This design was run with a modified .lib file in place of the original IHP SG13G2 PDK's. Gate delays, capacitances and power were changed (see the excerpt below), so these are not the results of the original IHP SG13G2. The PDK's .lef, .gds and wire RC files are unchanged.

File: src/rtl/cpu_types_pkg.sv
// Shared types for the memory request unit: FSM state encoding and the datapath word.
package cpu_types_pkg;

  typedef logic [31:0] word_t;

  typedef enum logic [1:0] {
    IDLE,
    DREQ,
    HALTED
  } ru_state_t;

  localparam int unsigned BEAT_W    = 3;
  localparam int unsigned WD_W      = 16;
  localparam word_t       WORD_STEP = 32'd4;

endpackage

File: src/rtl/ru_watchdog.sv
// Cycle counter for the memory request unit; o_expire flags the LIMIT-th counted cycle.
module ru_watchdog
  import cpu_types_pkg::*;
#(
  parameter int unsigned LIMIT = 255
) (
  input  logic CLK,
  input  logic i_en,
  input  logic i_clr,
  output logic o_expire
);

  localparam logic [WD_W-1:0] LAST_CNT = WD_W'(LIMIT - 1);

  logic [WD_W-1:0] r_cnt;

  always_ff @(posedge CLK) begin
    if (i_clr)     r_cnt <= '0;
    else if (i_en) r_cnt <= r_cnt + 1'b1;
  end

  // r_cnt holds the cycles already elapsed, so the current cycle is number r_cnt+1
  assign o_expire = i_en & ~i_clr & (r_cnt == LAST_CNT);

endmodule

File: src/rtl/mem_request_unit.sv
// Data memory request sequencer: issues BURST_LEN-beat reads/writes and strobes PCEN.
// Optional watchdog built when RU_WATCHDOG_EN is defined.
module mem_request_unit
  import cpu_types_pkg::*;
#(
  parameter int unsigned BURST_LEN   = 1,
  parameter int unsigned TIMEOUT_CYC = 255
) (
  input  logic  CLK,
  input  logic  RST,
  input  logic  ihit,
  input  logic  dhit,
  input  logic  dREN,
  input  logic  dWEN,
  input  word_t daddr,
  input  logic  halt,
  output logic  dmemREN,
  output logic  dmemWEN,
  output word_t dmemaddr,
  output logic  PCEN,
  output logic  busy,
  output logic  timeout
);

  if (BURST_LEN < 1 || BURST_LEN > 8 || TIMEOUT_CYC < 1 || TIMEOUT_CYC > 65535) begin : g_bad_cfg
    $error("mem_request_unit: parameter out of range");
  end

  localparam logic [BEAT_W-1:0] LAST_BEAT = BEAT_W'(BURST_LEN - 1);

  ru_state_t         r_state, w_next;
  logic [BEAT_W-1:0] r_beat;
  logic              r_halt_pend;
  logic              r_ren, r_wen;
  word_t             r_addr;
  logic              w_accept, w_beat, w_last, w_expire;

  assign w_accept = (r_state == IDLE) & ihit & (dREN | dWEN);
  assign w_beat   = (r_state == DREQ) & dhit;
  assign w_last   = w_beat & (r_beat == LAST_BEAT);

`ifdef RU_WATCHDOG_EN
  logic r_timeout;

  ru_watchdog #(.LIMIT(TIMEOUT_CYC)) u_watchdog (
    .CLK      (CLK),
    .i_en     (r_state == DREQ),
    .i_clr    (RST | (r_state != DREQ) | dhit),
    .o_expire (w_expire)
  );

  always_ff @(posedge CLK) begin
    if (RST)           r_timeout <= 1'b0;
    else if (w_expire) r_timeout <= 1'b1;
  end

  assign timeout = r_timeout;
`else
  assign w_expire = 1'b0;
  assign timeout  = 1'b0;
`endif

  always_ff @(posedge CLK) begin
    if (RST) r_state <= IDLE;
    else     r_state <= w_next;
  end

  always_comb begin
    w_next = r_state;
    unique case (r_state)
      IDLE: begin
        if (ihit) begin
          if (dREN | dWEN) w_next = DREQ;
          else if (halt)   w_next = HALTED;
        end
      end
      DREQ: begin
        if (w_last)        w_next = r_halt_pend ? HALTED : IDLE;
        else if (w_expire) w_next = IDLE;
      end
      HALTED:  w_next = HALTED;
      default: w_next = IDLE;
    endcase
  end

  // PCEN is gated by RST so a reset landing on the final beat never advances the PC
  always_comb begin
    PCEN = 1'b0;
    unique case (r_state)
      IDLE:    PCEN = ihit & ~dREN & ~dWEN & ~halt;
      DREQ:    PCEN = w_last & ~r_halt_pend;
      default: PCEN = 1'b0;
    endcase
    if (RST) PCEN = 1'b0;
  end

  always_ff @(posedge CLK) begin
    if (RST) begin
      r_ren       <= 1'b0;
      r_wen       <= 1'b0;
      r_addr      <= '0;
      r_beat      <= '0;
      r_halt_pend <= 1'b0;
    end else if (w_accept) begin
      r_ren       <= dREN & ~dWEN;
      r_wen       <= dWEN;
      r_addr      <= daddr;
      r_beat      <= '0;
      r_halt_pend <= halt;
    end else if (w_beat) begin
      r_addr <= r_addr + WORD_STEP;
      r_beat <= r_beat + 1'b1;
      if (w_last) begin
        r_ren       <= 1'b0;
        r_wen       <= 1'b0;
        r_halt_pend <= 1'b0;
      end
    end else if (w_expire) begin
      r_ren       <= 1'b0;
      r_wen       <= 1'b0;
      r_halt_pend <= 1'b0;
    end
  end

  assign dmemREN  = r_ren;
  assign dmemWEN  = r_wen;
  assign dmemaddr = r_addr;
  assign busy     = (r_state == DREQ);

endmodule
File: config.mk
export PLATFORM = ihp-sg13g2
export DESIGN_NAME = mem_request_unit
export DESIGN_NICKNAME = d
export VERILOG_FILES = /design/src/rtl/cpu_types_pkg.sv /design/src/rtl/ru_watchdog.sv /design/src/rtl/mem_request_unit.sv
export SDC_FILE = /design/constraint.sdc
export NUM_CORES = 1
export LEC_CHECK = 0
export BUFFER_PORTS_ARGS = -buffer_cell sg13g2_buf_1
export CORE_ASPECT_RATIO = 1.4
export CORE_MARGIN = 20
export CORE_UTILIZATION = 50
export CTS_BUF_LIST = sg13g2_buf_8
export DETAILED_ROUTE_END_ITERATION = 6
export LIB_FILES = /design/modified/sg13g2_stdcell_typ_1p20V_25C.lib
export PLACE_DENSITY = 0.89
export SLEW_MARGIN = 25
export SYNTH_ARGS = -nofsm -noshare
export SYNTH_HDL_FRONTEND = slang
export SYNTH_HIERARCHICAL = 1
export SYNTH_SLANG_ARGS = --single-unit
File: constraint.sdc
create_clock -name CLK -period 1.8 [get_ports CLK]
set_input_delay 0.36 -clock CLK [delete_from_list [all_inputs] [get_ports CLK]]
set_output_delay 0.36 -clock CLK [all_outputs]
set_load 0.1 [all_outputs]
File: ihp-sg13g2_excerpts/config.mk
# From ihp-sg13g2/config.mk (excerpt)
# A value set with ?= is a default, which the design's own settings replace.
export DONT_USE_CELLS += \
sg13g2_lgcp_1 \
sg13g2_sighold \
sg13g2_slgcp_1 \
sg13g2_dfrbp_2
export CORE_MARGIN ?= 17.5
export PLACE_DENSITY ?= 0.65
export MIN_ROUTING_LAYER    ?= Metal2
export MAX_ROUTING_LAYER    ?= Metal5
File: ihp-sg13g2_excerpts/tech.lef
# From ihp-sg13g2/lef/sg13g2_tech.lef (excerpt)
LAYER Metal2
  TYPE ROUTING ;
  DIRECTION VERTICAL ;
  PITCH 0.48 ;
  WIDTH 0.20 ;
END Metal2
LAYER Metal3
  TYPE ROUTING ;
  DIRECTION HORIZONTAL ;
  PITCH 0.42 ;
  WIDTH 0.20 ;
END Metal3
LAYER Metal4
  TYPE ROUTING ;
  DIRECTION VERTICAL ;
  PITCH 0.48 ;
  WIDTH 0.20 ;
END Metal4
LAYER Metal5
  TYPE ROUTING ;
  DIRECTION HORIZONTAL ;
  PITCH 0.42 ;
  WIDTH 0.20 ;
END Metal5
# From ihp-sg13g2/lef/sg13g2_stdcell.lef (excerpt)
SITE CoreSite
  CLASS CORE ;
  SIZE 0.48 BY 3.78 ;
END CoreSite
File: ihp-sg13g2_excerpts/setRC.tcl
# From ihp-sg13g2/setRC.tcl (excerpt)
# kohm/um and pF/um, for estimates until the routed wires are extracted.
set_layer_rc -layer Metal2 -resistance 2.53519E-03 -capacitance 1.69121E-04
set_layer_rc -layer Metal3 -resistance 1.54329E-03 -capacitance 1.82832E-04
set_layer_rc -layer Metal4 -resistance 6.31424E-04 -capacitance 1.66454E-04
set_layer_rc -layer Metal5 -resistance 6.84051E-04 -capacitance 8.57431E-05
set_wire_rc -signal -resistance 2.07259E-03 -capacitance 1.73072E-04
set_wire_rc -clock -resistance 2.48603E-03 -capacitance 1.44812E-04
File: ihp-sg13g2_excerpts/modified/cells.lib
/* modified .lib: these are not the original PDK's values */
/* Excerpt of the modified library that the flow read. It holds, for a selection of cell families,
   the type with the most instances after synthesis. It also covers part of the worst setup path
   after synthesis. Delay tables are given for some arcs of that path, cut to the rows and columns
   near its slews and loads. Of an arc's conditions, only those that set its delay on the path are
   kept. Further tables are examples, with their first few index points only. Other cells,
   attributes and tables are omitted. */
/* /design/modified/sg13g2_stdcell_typ_1p20V_25C.lib (modified) */
library (sg13g2_stdcell_typ_1p20V_25C) {
  delay_model : table_lookup;
  capacitive_load_unit (1,pf);
  leakage_power_unit : "1pW";
  time_unit : "1ns";
  voltage_unit : "1V";
  nom_voltage : 1.2;
  power_lut_template (POWER_7x7ds1) {
    variable_1 : input_transition_time;
    variable_2 : total_output_net_capacitance;
  }
  lu_table_template (TIMING_DELAY_7x7ds1) {
    variable_1 : input_net_transition;
    variable_2 : total_output_net_capacitance;
  }
  power_lut_template (passive_POWER_7x1ds1) {
    variable_1 : input_transition_time;
  }
  cell (sg13g2_a21oi_1) {
    area : 9.072;
    cell_leakage_power : 254.139;
    pin (Y) {
      direction : "output";
      function : "!((A1*A2)+B1)";
      timing () {
        related_pin : "A2";
        timing_sense : negative_unate;
        timing_type : combinational;
        cell_rise (TIMING_DELAY_7x7ds1) {
          index_1 ("0.0186, 0.0966");
          index_2 ("0.001, 0.0234");
          values ( \
            "0.0472531, 0.160348", \
            "0.0714871, 0.188888" \
          );
        }
      }
      internal_power () {
        related_pin : "B1";
        rise_power (POWER_7x7ds1) {
          index_1 ("0.0186, 0.0966");
          index_2 ("0.001, 0.0234, 0.039");
          values ( \
            "0.00244731, 0.00293559, 0.00289055", \
            "0.00238244, 0.00266401, 0.00271643" \
          );
        }
      }
    }
    pin (A1) {
      direction : "input";
      capacitance : 0.00313448;
    }
    pin (A2) {
      direction : "input";
      capacitance : 0.00317147;
    }
    pin (B1) {
      direction : "input";
      capacitance : 0.00299342;
    }
  }
  cell (sg13g2_and2_1) {
    area : 9.072;
    cell_leakage_power : 225.68;
    pin (X) {
      direction : "output";
      function : "(A*B)";
    }
    pin (A) {
      direction : "input";
      capacitance : 0.0021866;
    }
    pin (B) {
      direction : "input";
      capacitance : 0.00218106;
    }
  }
  cell (sg13g2_and3_2) {
    area : 12.7008;
    pin (X) {
      direction : "output";
      function : "(A*B*C)";
      timing () {
        related_pin : "C";
        timing_sense : positive_unate;
        timing_type : combinational;
        cell_rise (TIMING_DELAY_7x7ds1) {
          index_1 ("0.0966, 0.174, 0.3294");
          index_2 ("0.001, 0.0468");
          values ( \
            "0.241851, 0.380983", \
            "0.277549, 0.41862", \
            "0.333901, 0.480283" \
          );
        }
      }
    }
    pin (A) {
      direction : "input";
      capacitance : 0.00219684;
    }
    pin (B) {
      direction : "input";
      capacitance : 0.00217061;
    }
    pin (C) {
      direction : "input";
      capacitance : 0.00217394;
    }
  }
  cell (sg13g2_and4_1) {
    area : 14.5152;
    pin (X) {
      direction : "output";
      function : "(A*B*C*D)";
      timing () {
        related_pin : "B";
        timing_sense : positive_unate;
        timing_type : combinational;
        cell_rise (TIMING_DELAY_7x7ds1) {
          index_1 ("0.6408, 1.263");
          index_2 ("0.001, 0.0234, 0.039");
          values ( \
            "0.422496, 0.568932, 0.641335", \
            "0.539172, 0.707691, 0.782352" \
          );
        }
      }
      timing () {
        related_pin : "D";
        timing_sense : positive_unate;
        timing_type : combinational;
        cell_rise (TIMING_DELAY_7x7ds1) {
          index_1 ("0.0186, 0.0966");
          index_2 ("0.001, 0.0234, 0.039");
          values ( \
            "0.217884, 0.347123, 0.418146", \
            "0.261486, 0.391323, 0.462147" \
          );
        }
      }
    }
    pin (A) {
      direction : "input";
      capacitance : 0.002038;
    }
    pin (B) {
      direction : "input";
      capacitance : 0.00214638;
    }
    pin (C) {
      direction : "input";
      capacitance : 0.00214242;
    }
    pin (D) {
      direction : "input";
      capacitance : 0.00214927;
    }
  }
  cell (sg13g2_buf_1) {
    area : 7.2576;
    cell_leakage_power : 243.801;
    pin (X) {
      direction : "output";
      function : "A";
    }
    pin (A) {
      direction : "input";
      capacitance : 0.00178808;
    }
  }
  cell (sg13g2_buf_4) {
    area : 14.5152;
    pin (X) {
      direction : "output";
      function : "A";
      timing () {
        related_pin : "A";
        timing_sense : positive_unate;
        timing_type : combinational;
        cell_rise (TIMING_DELAY_7x7ds1) {
          index_1 ("0.0186, 0.0966");
          index_2 ("0.001, 0.0936, 0.156");
          values ( \
            "0.0829094, 0.171372, 0.222878", \
            "0.131698, 0.221544, 0.272782" \
          );
        }
      }
    }
    pin (A) {
      direction : "input";
      capacitance : 0.0029247;
    }
  }
  cell (sg13g2_dfrbpq_1) {
    area : 48.9888;
    cell_leakage_power : 1036.35;
    pin (Q) {
      direction : "output";
      function : "IQ";
      timing () {
        related_pin : "CLK";
        timing_sense : non_unate;
        timing_type : rising_edge;
        cell_rise (TIMING_DELAY_7x7ds1) {
          index_1 ("0.0186, 0.0966");
          index_2 ("0.0648, 0.108, 0.18, 0.3");
          values ( \
            "0.538787, 0.730054, 1.04874, 1.57963", \
            "0.599434, 0.790827, 1.10971, 1.64165" \
          );
        }
      }
    }
    pin (CLK) {
      direction : "input";
      capacitance : 0.00199417;
      internal_power () {
        rise_power (passive_POWER_7x1ds1) {
          index_1 ("0.0186, 0.0966");
          values ( \
            "0.00927931, 0.00895482" \
          );
        }
      }
    }
    pin (D) {
      direction : "input";
      capacitance : 0.00102213;
    }
    pin (RESET_B) {
      direction : "input";
      capacitance : 0.0036624;
    }
    ff (IQ,IQN) {
      clear : "RESET_B'";
      clocked_on : "CLK";
      next_state : "D";
    }
  }
  cell (sg13g2_inv_1) {
    area : 5.4432;
    cell_leakage_power : 108.366;
    pin (Y) {
      direction : "output";
      function : "!(A)";
      timing () {
        related_pin : "A";
        timing_sense : negative_unate;
        timing_type : combinational;
        cell_rise (TIMING_DELAY_7x7ds1) {
          index_1 ("0.0186, 0.0966, 0.174");
          index_2 ("0.001, 0.0234, 0.039");
          values ( \
            "0.0267341, 0.110366, 0.166578", \
            "0.0517834, 0.165593, 0.224045", \
            "0.0642971, 0.209339, 0.274608" \
          );
        }
      }
    }
    pin (A) {
      direction : "input";
      capacitance : 0.00255203;
    }
  }
  cell (sg13g2_mux2_1) {
    area : 18.144;
    cell_leakage_power : 472.971;
    pin (X) {
      direction : "output";
      function : "(!S*A0)+(S*A1)";
      timing () {
        related_pin : "S";
        timing_sense : negative_unate;
        timing_type : combinational;
        when : "(A0 * !A1)";
        cell_fall (TIMING_DELAY_7x7ds1) {
          index_1 ("0.0186, 0.0966, 0.174");
          index_2 ("0.001, 0.0234");
          values ( \
            "0.145537, 0.214918", \
            "0.180592, 0.249897", \
            "0.202929, 0.272111" \
          );
        }
      }
    }
    pin (A0) {
      direction : "input";
      capacitance : 0.00269713;
    }
    pin (A1) {
      direction : "input";
      capacitance : 0.00279807;
    }
    pin (S) {
      direction : "input";
      capacitance : 0.0048988;
    }
  }
  cell (sg13g2_nand2_1) {
    area : 7.2576;
    cell_leakage_power : 186.052;
    pin (Y) {
      direction : "output";
      function : "!(A*B)";
      timing () {
        related_pin : "A";
        timing_sense : negative_unate;
        timing_type : combinational;
        cell_rise (TIMING_DELAY_7x7ds1) {
          index_1 ("0.0186, 0.0966");
          index_2 ("0.001, 0.0234");
          values ( \
            "0.0238539, 0.0912033", \
            "0.0458909, 0.135989" \
          );
        }
      }
    }
    pin (A) {
      direction : "input";
      capacitance : 0.00222217;
    }
    pin (B) {
      direction : "input";
      capacitance : 0.00229315;
    }
  }
  cell (sg13g2_nor2_1) {
    area : 7.2576;
    cell_leakage_power : 110.288;
    pin (Y) {
      direction : "output";
      function : "!(A+B)";
      timing () {
        related_pin : "A";
        timing_sense : negative_unate;
        timing_type : combinational;
        cell_rise (TIMING_DELAY_7x7ds1) {
          index_1 ("0.0186, 0.0966, 0.174");
          index_2 ("0.001, 0.0234, 0.039");
          values ( \
            "0.0390115, 0.160813, 0.244307", \
            "0.0610179, 0.189757, 0.273533", \
            "0.0729752, 0.215012, 0.299856" \
          );
        }
      }
    }
    pin (A) {
      direction : "input";
      capacitance : 0.00316231;
    }
    pin (B) {
      direction : "input";
      capacitance : 0.00303582;
    }
  }
  cell (sg13g2_o21ai_1) {
    area : 9.072;
    cell_leakage_power : 187.427;
    pin (Y) {
      direction : "output";
      function : "!((A1+A2)*B1)";
      timing () {
        related_pin : "A1";
        timing_sense : negative_unate;
        timing_type : combinational;
        cell_rise (TIMING_DELAY_7x7ds1) {
          index_1 ("0.0186, 0.0966");
          index_2 ("0.001, 0.0234");
          values ( \
            "0.0655047, 0.219154", \
            "0.0934413, 0.250911" \
          );
        }
      }
    }
    pin (A1) {
      direction : "input";
      capacitance : 0.00269724;
    }
    pin (A2) {
      direction : "input";
      capacitance : 0.00267248;
    }
    pin (B1) {
      direction : "input";
      capacitance : 0.0025677;
    }
  }
  cell (sg13g2_or2_1) {
    area : 9.072;
    cell_leakage_power : 280.344;
    pin (X) {
      direction : "output";
      function : "(A+B)";
      timing () {
        related_pin : "A";
        timing_sense : positive_unate;
        timing_type : combinational;
        cell_rise (TIMING_DELAY_7x7ds1) {
          index_1 ("0.0186, 0.0966, 0.174");
          index_2 ("0.001, 0.0234, 0.039");
          values ( \
            "0.0467844, 0.101543, 0.137592", \
            "0.0776302, 0.132823, 0.168917", \
            "0.0975225, 0.153437, 0.189496" \
          );
        }
      }
    }
    pin (A) {
      direction : "input";
      capacitance : 0.00259219;
    }
    pin (B) {
      direction : "input";
      capacitance : 0.00241198;
    }
  }
  cell (sg13g2_tiehi) {
    area : 7.2576;
    cell_leakage_power : 79.5506;
    pin (L_HI) {
      direction : "output";
      function : "1";
    }
  }
  cell (sg13g2_xor2_1) {
    area : 14.5152;
    cell_leakage_power : 277.226;
    pin (X) {
      direction : "output";
      function : "(A^B)";
      timing () {
        related_pin : "A";
        timing_sense : non_unate;
        timing_type : combinational;
        cell_rise (TIMING_DELAY_7x7ds1) {
          index_1 ("0.0186, 0.0966");
          index_2 ("0.001, 0.0234");
          values ( \
            "0.0528536, 0.1716", \
            "0.0786056, 0.20139" \
          );
        }
      }
      internal_power () {
        related_pin : "B";
        rise_power (POWER_7x7ds1) {
          index_1 ("0.0186, 0.0966");
          index_2 ("0.001, 0.0234");
          values ( \
            "0.0071989, 0.00677472", \
            "0.00649292, 0.00643668" \
          );
        }
      }
    }
    pin (A) {
      direction : "input";
      capacitance : 0.0052282;
    }
    pin (B) {
      direction : "input";
      capacitance : 0.00467341;
    }
  }
}
The following results are with the modified .lib, not the original.
== Word level (Yosys, flattened, before mapping) ==
Index checks and enable logic that the tools add are counted.

* Logic and storage cells: 49
* Output and inout port bits: 37
* Input bits: 39
* Flip-flop bits (word level): 40

* Eq/ne operators: 5
* Bitwise gates (word level): 14
* Reduce and logical (&&, ||, !) cells: 7
* Multiplexer cells: 15
* $add $sub $neg: 2

{| class="wikitable"
|+ Operators by type and width
! operator !! number
|-
| $mux 32 || 2
|-
| $add 32x3->32 const B || 1
|-
| $mux 2 || 5
|-
| $and 1x1->1 || 9
|-
| $mux 1 || 6
|-
| $pmux 2 s3 || 1
|-
| $not 1->1 || 4
|-
| $reduce_bool 2->1 || 2
|-
| $add 3x1->3 const B || 1
|-
| $logic_not 3->1 || 1
|-
| $ne 3x2->1 const B || 1
|-
| $reduce_and 3->1 || 1
|-
| $eq 2x1->1 const B || 1
|-
| $eq 2x2->1 const B || 1
|-
| $logic_not 2->1 || 1
|-
| $ne 2x1->1 const B || 1
|-
| $ne 2x2->1 const B || 1
|-
| $pmux 1 s2 || 1
|-
| $reduce_and 2->1 || 1
|-
| $reduce_or 2->1 || 1
|-
| $or 1x1->1 || 1
|}

== Depth between registers and ports, before layout ==
* Depth in word-level cells: 6
* Mapped depth: 6
* Mapped depth without buffers: 5

== Worst setup path after synthesis ==
No wires, ideal clock.

* Kind: register -> register
* From: register r_addr[19] (netlist: dmemaddr[19])
* To: register r_addr[27] (netlist: dmemaddr[27])
* Data arrival time: 2.088 ns
* Path buffers: 1
* Library setup time: 0.198 ns
* Required time: 1.602 ns
* Clock period less this slack: 2.287 ns
* Stages on the path, launching flop included: 7
* Path slack: -0.487 ns
* Path through: dfrbpq_1 > and4_1 > buf_4 > and4_1 > and3_2 > mux2_1 > a21oi_1

* Longest elaborated chain between the ends: 3

{| class="wikitable"
|+ Ends and longest elaborated chain
! what !! RTL line !! source
|-
| start: declaration || mem_request_unit.sv:35 || <nowiki>word_t r_addr;</nowiki>
|-
| start signal: assignment || mem_request_unit.sv:107 || <nowiki>r_addr <= daddr;</nowiki>
|-
| start signal: assignment || mem_request_unit.sv:111 || <nowiki>r_addr <= r_addr + WORD_STEP;</nowiki>
|-
| $add 32x3->32 || mem_request_unit.sv:111 ||
|-
| $mux 32 || mem_request_unit.sv:110 || <nowiki>end else if (w_beat) begin</nowiki>
|-
| $mux 32 || mem_request_unit.sv:104 || <nowiki>end else if (w_accept) begin</nowiki>
|}

No other way between the ends. The select of a mux whose other input is x is not followed.
A chain may end at the register's enable or synchronous reset.

== Worst setup path in the final report ==
* From: register r_state[1]
* To: output PCEN

* Longest elaborated chain between the ends: 6
* Elaborated cells between the ends (all ways): 7
* Those cells by class: 1 x eq/ne; 2 x mux; 3 x bitwise; 1 x reduce/logical

{| class="wikitable"
|+ Ends and longest elaborated chain
! what !! RTL line !! source
|-
| start: declaration || mem_request_unit.sv:31 || <nowiki>ru_state_t r_state, w_next;</nowiki>
|-
| start signal: assignment || mem_request_unit.sv:65 || <nowiki>else r_state <= w_next;</nowiki>
|-
| $eq 2x1->1 || mem_request_unit.sv:39, mem_request_unit.sv:89 ||
|-
| $and 1x1->1 || mem_request_unit.sv:39 || <nowiki>assign w_beat = (r_state == DREQ) & dhit;</nowiki>
|-
| $and 1x1->1 || mem_request_unit.sv:40 || <nowiki>assign w_last = w_beat & (r_beat == LAST_BEAT);</nowiki>
|-
| $and 1x1->1 || mem_request_unit.sv:91 || <nowiki>DREQ: PCEN = w_last & ~r_halt_pend;</nowiki>
|-
| $pmux 1 s2 (*) || mem_request_unit.sv:89 || <nowiki>unique case (r_state)</nowiki>
|-
| $mux 1 (*) || mem_request_unit.sv:94 || <nowiki>if (RST) PCEN = 1'b0;</nowiki>
|-
| end: declaration || mem_request_unit.sv:20 || <nowiki>output logic PCEN,</nowiki>
|}

Every way passes the cells marked *; elsewhere a longest branch is shown, timed or not.

== Use of the excerpt's cells after synthesis ==
{| class="wikitable"
|+ Instances and area
! cell type !! number !! total area (µm²)
|-
| dfrbpq_1 || 40 || 1959.6
|-
| a21oi_1 || 26 || 235.9
|-
| nor2_1 || 26 || 188.7
|-
| nand2_1 || 21 || 152.4
|-
| o21ai_1 || 17 || 154.2
|-
| buf_1 || 17 || 123.4
|-
| xor2_1 || 14 || 203.2
|-
| and2_1 || 7 || 63.5
|-
| inv_1 || 7 || 38.1
|-
| and4_1 || 5 || 72.6
|-
| mux2_1 || 4 || 72.6
|-
| or2_1 || 3 || 27.2
|-
| buf_4 || 1 || 14.5
|-
| and3_2 || 1 || 12.7
|-
| tiehi || 1 || 7.3
|-
| other types (15) || 77 || 827.2
|-
| total || 267 || 4153.0
|}

== Worst setup path after synthesis, arc by arc ==
No wires, ideal clock.

* Kind: register -> register
* Launch clock arrival: 0.0000 ns

{| class="wikitable"
|+ Arcs
! cell type !! timing arc !! transitions !! input transition (ns) !! fanout !! load (pF) !! cell delay (ns)
|-
| dfrbpq_1 || CLK to Q || rise to rise || 0.0000 || 4 || 0.1097 || 0.7231
|-
| and4_1 || B to X || rise to rise || 0.7185 || 1 || 0.0030 || 0.4507
|-
| buf_4 || A to X || rise to rise || 0.0913 || 8 || 0.0188 || 0.1457
|-
| and4_1 || D to X || rise to rise || 0.0454 || 2 || 0.0046 || 0.2539
|-
| and3_2 || C to X || rise to rise || 0.0995 || 3 || 0.0112 || 0.2742
|-
| mux2_1 || S to X || rise to fall || 0.0818 || 1 || 0.0031 || 0.1805
|-
| a21oi_1 || A2 to Y || fall to rise || 0.0606 || 1 || 0.0010 || 0.0604
|}

* Data arrival time: 2.0885 ns
* Required time: 1.6015 ns
* Path slack: -0.4869 ns

The following results are with the modified .lib, not the original.
==> out/results.txt <==
Each instance of the synthesized netlist takes up on average 15.55 sq um. The length of the first detailed-routing pass in iterations is 4. The largest fanout on the critical path was 6; the data required time of the worst path was 1.44 ns.

The run gives 0 as the number of antenna violations at the first check in global routing. In the final routing, the length of wire on Metal2 measures 5231 um. The global-route usage over all layers is 7.716%, and the max-fanout violation count is 0. The effective utilization at floorplan is 52.99%.

The number of routed nets with antenna violations is 0, and the proportion of total power due to net switching is 27.09%. Setup violations remaining at the end of the flow were counted as 0. The share of the clock period used by the worst path after layout was 90.72%. The count of instances resized after the clock tree is built was 0; the remaining global-route overflow was 0. The final routed wire length divided by cell count came out at 23.43 um. The Yosys step of the flow raised 3 warnings. After clock tree synthesis, the flow added hold-fix buffers numbering 0. The core region area is 0.007838 sq mm, and the insertion delay of the later-clocked pin in the worst-skew pair is 0.19 ns. The clock passes through at most 2 buffers. For the worst endpoint data arrival time, the log shows 1.27 ns. Setup repair after global routing left no endpoint under its margin. Wire segments on Metal4 add up to 473 um in the final route.

The tree is rooted in a sg13g2_buf_8. Excluding fillers, the count of instances in the completed layout stands at 406. At the pin with the least slew margin, the transition time is 0.5158 ns.

The ratio of routed vias to standard cells is 5.631, and the switching power is 594.8 uW. Timing would allow up to 0.6124 GHz. By area the synthesized netlist is led by sg13g2_dfrbpq_1, sg13g2_a21oi_1, sg13g2_nor3_1.

TritonCTS built the clock tree. The share of total power in combinational logic was 20.6%. Synthesis inferred 40 register bits. The tools report the number of DRC markers after the initial detailed-route iteration as 161.

After technology mapping, the gate count stands at 267. The routed design could run at a clock period as short as 1.633 ns. The clock drives 40 sinks. The number of cells in the design after placement is 390, and the via count of the first global-routing pass is 2270.

Worst relative slew slack: 79.43%. The width of the die was 117.0 um; the static leakage was 0.2777 uW. The repair_antennas step left the layout with diodes totalling 0.

The area of placed instances was 0.005077 sq mm. In this run the tool buffered the top-level ports with 74 buffer cells. Tap insertion was completed with 0 tapcells. Critical path start-end classification: reg2out. The total length of routed wires is 9511 um, and the power per unit of standard cell area is 412.1 mW/mm^2. The wire-length estimate of the detail-placed layout is 7743 um. The tools report the power share of the sequential group as 51.7%. For the number of placed I/O pins, the log shows 76.

The run gives 67.99% as the fraction of the core area covered by cells at the end of the flow. The synthesized design spends more area on one cell type than any other, namely sg13g2_dfrbpq_1. Clock skew on the completed layout was measured at 0.001805 ns. The launch instance of the worst min-delay path is daddr[0].

The launch instance of the worst register-to-register path was dmemaddr[10]$_SDFFE_PP0P_. The die covers 0.01730 sq mm. STA classifies the critical path startpoint as a flip-flop. The cell row count is 27, and the worst hold margin is 0.3618 ns.

At the end of the flow, the number of nets in the layout was 441. In this run the worst setup path begins at r_state[1]$_SDFFE_PP0P_. The flow ran to the end, and the final reports show no timing, DRC or antenna violations. Relative to the synthesized area, the layout overhead comes to 28.31%. The routability congestion estimate from global placement came out at 0.5365. After synthesis the cells add up to 0.004153 sq mm. The tools report the type of element capturing the critical path as an output pin. Reg2reg setup slack: 0.18 ns. The height of the die was 147.8 um; the CTS H-tree depth was 3.

The number of slew-limit violations in the final report was 0. Entering global routing, the biggest net connects 9 pins. For the count of maximum capacitance violations, the log shows 0.

The final count of hold timing violations was 0. Counting distinct cell types in the post-synthesis netlist gives 30. Post-route DRC violation count: 0.

Counting instances in the post-synthesis netlist gives the leading cell types as sg13g2_dfrbpq_1, sg13g2_a21oi_1, sg13g2_nor2_1, sg13g2_nor3_1, sg13g2_nand2_1. The run gives 2286 as the number of vias in the routed layout. Wire segments on Metal3 add up to 3806 um in the final route. Summed over its instances, the top area cell type makes up 47.18% of the synthesized netlist area. The final standard cell area without fillers is 0.005329 sq mm, and the design internal power is 1601 uW. The min-delay analysis places its worst path in the category in2reg.

The leading register cell type out of synthesis was sg13g2_dfrbpq_1. For the sequential area share after synthesis, the log shows 47.18%. The first global-routing pass estimated 14540 um of wire.

Relative contribution of the clock network to total power: 27.7%. Across the VDD grid, the largest voltage drop is 4.326 mV. The most common cell in the synthesized netlist is sg13g2_dfrbpq_1. The CTS buffer count came out at 9. The clock-pin slew on the worst setup and hold paths works out to 0.03 ns.

The fraction of final layout cells sized beyond drive strength 1 is 8.128%.
cell type report:
cell class | count | area, sq um
fillers | 426 | 2509
multi-input cells | 200 | 2003
flip-flops and latches | 40 | 1996
repair buffers | 103 | 749.3
tie cells | 41 | 297.6
clock buffers | 9 | 212.3
inverters | 7 | 38.10
clock inverters | 6 | 32.66
power groups by stage:
stage	registers [uW]	logic, uW	clock network (uW)
6_report	1140	452	608
5_1_grt	1140	481	659
4_1_cts	1140	453	623
3_5_place_dp	1140	451	0
3_3_place_gp	1140	445	0
2_1_floorplan	1350	134	0
registers in the layout (all words and copies together), names as in the netlist:
register,cells
r_halt_pend,1
r_state,2
dmemREN,1
r_beat,3
dmemaddr,32
dmemWEN,1
critical path: stages, from the launching register on:
cell	delay, ns
sg13g2_dfrbpq_1	0.35
sg13g2_nand3b_1	0.16
sg13g2_nor4_1	0.17
sg13g2_a22oi_1	0.08
sg13g2_nor2_1	0.06
sg13g2_buf_2	0.26
kinds of logic after synthesis:
group	after synthesis	synth area share (%)
AND/OR/NAND/NOR	124	27.44
AO/OA/AOI/OAI	50	11.35
flip-flops	40	47.18
buffers and inverters	25	4.238
XOR/XNOR	22	7.689
multiplexers	4	1.748
other	2	0.3495
through the flow:
step	worst slack (ns)	setup TNS (ns)	total power [uW]
CTS	0.1613	0	2212
detailed placement	0.1578	0	1595
global route	0.04736	0	2282
floorplan	-0.1520	-0.3223	1486
finish	0.1670	0	2196
global placement	0.2099	0	1586
path summary, 6_finish.rpt:
path	end	cells past startpoint
hold / removal	dmemaddr[0]$_SDFFE_PP0P_	3
setup reg to reg	dmemaddr[23]$_SDFFE_PP0P_	7
setup / recovery	PCEN	5
hold reg to reg	r_halt_pend$_SDFFE_PP0P_	2
metal layers:
layer,GRT usage [%],part of all wire [%],vias up
Metal1,-,-,1203
Metal4,0.1661,5.0,0
Metal3,10.88,40,70
Metal2,21.26,55,1013
Metal5,0,0,-
repair_timing:
action,CTS,global route
endpoints found under the setup margin,1,0
hold endpoints to repair,0,0
setup buffers,1,0
placed cells by master, fill, tap and decap left out, drive strengths merged, types with 8 or more instances in the layout:
cell type	count
tiehi	40
nor2	26
inv	13
dfrbpq	40
xor2	14
nand4	10
xnor2	8
nand2	21
a21oi	26
nand3	12
buf	112
o21ai	17
nor3	23
Note: power is estimated with default switching activity, not from simulation.
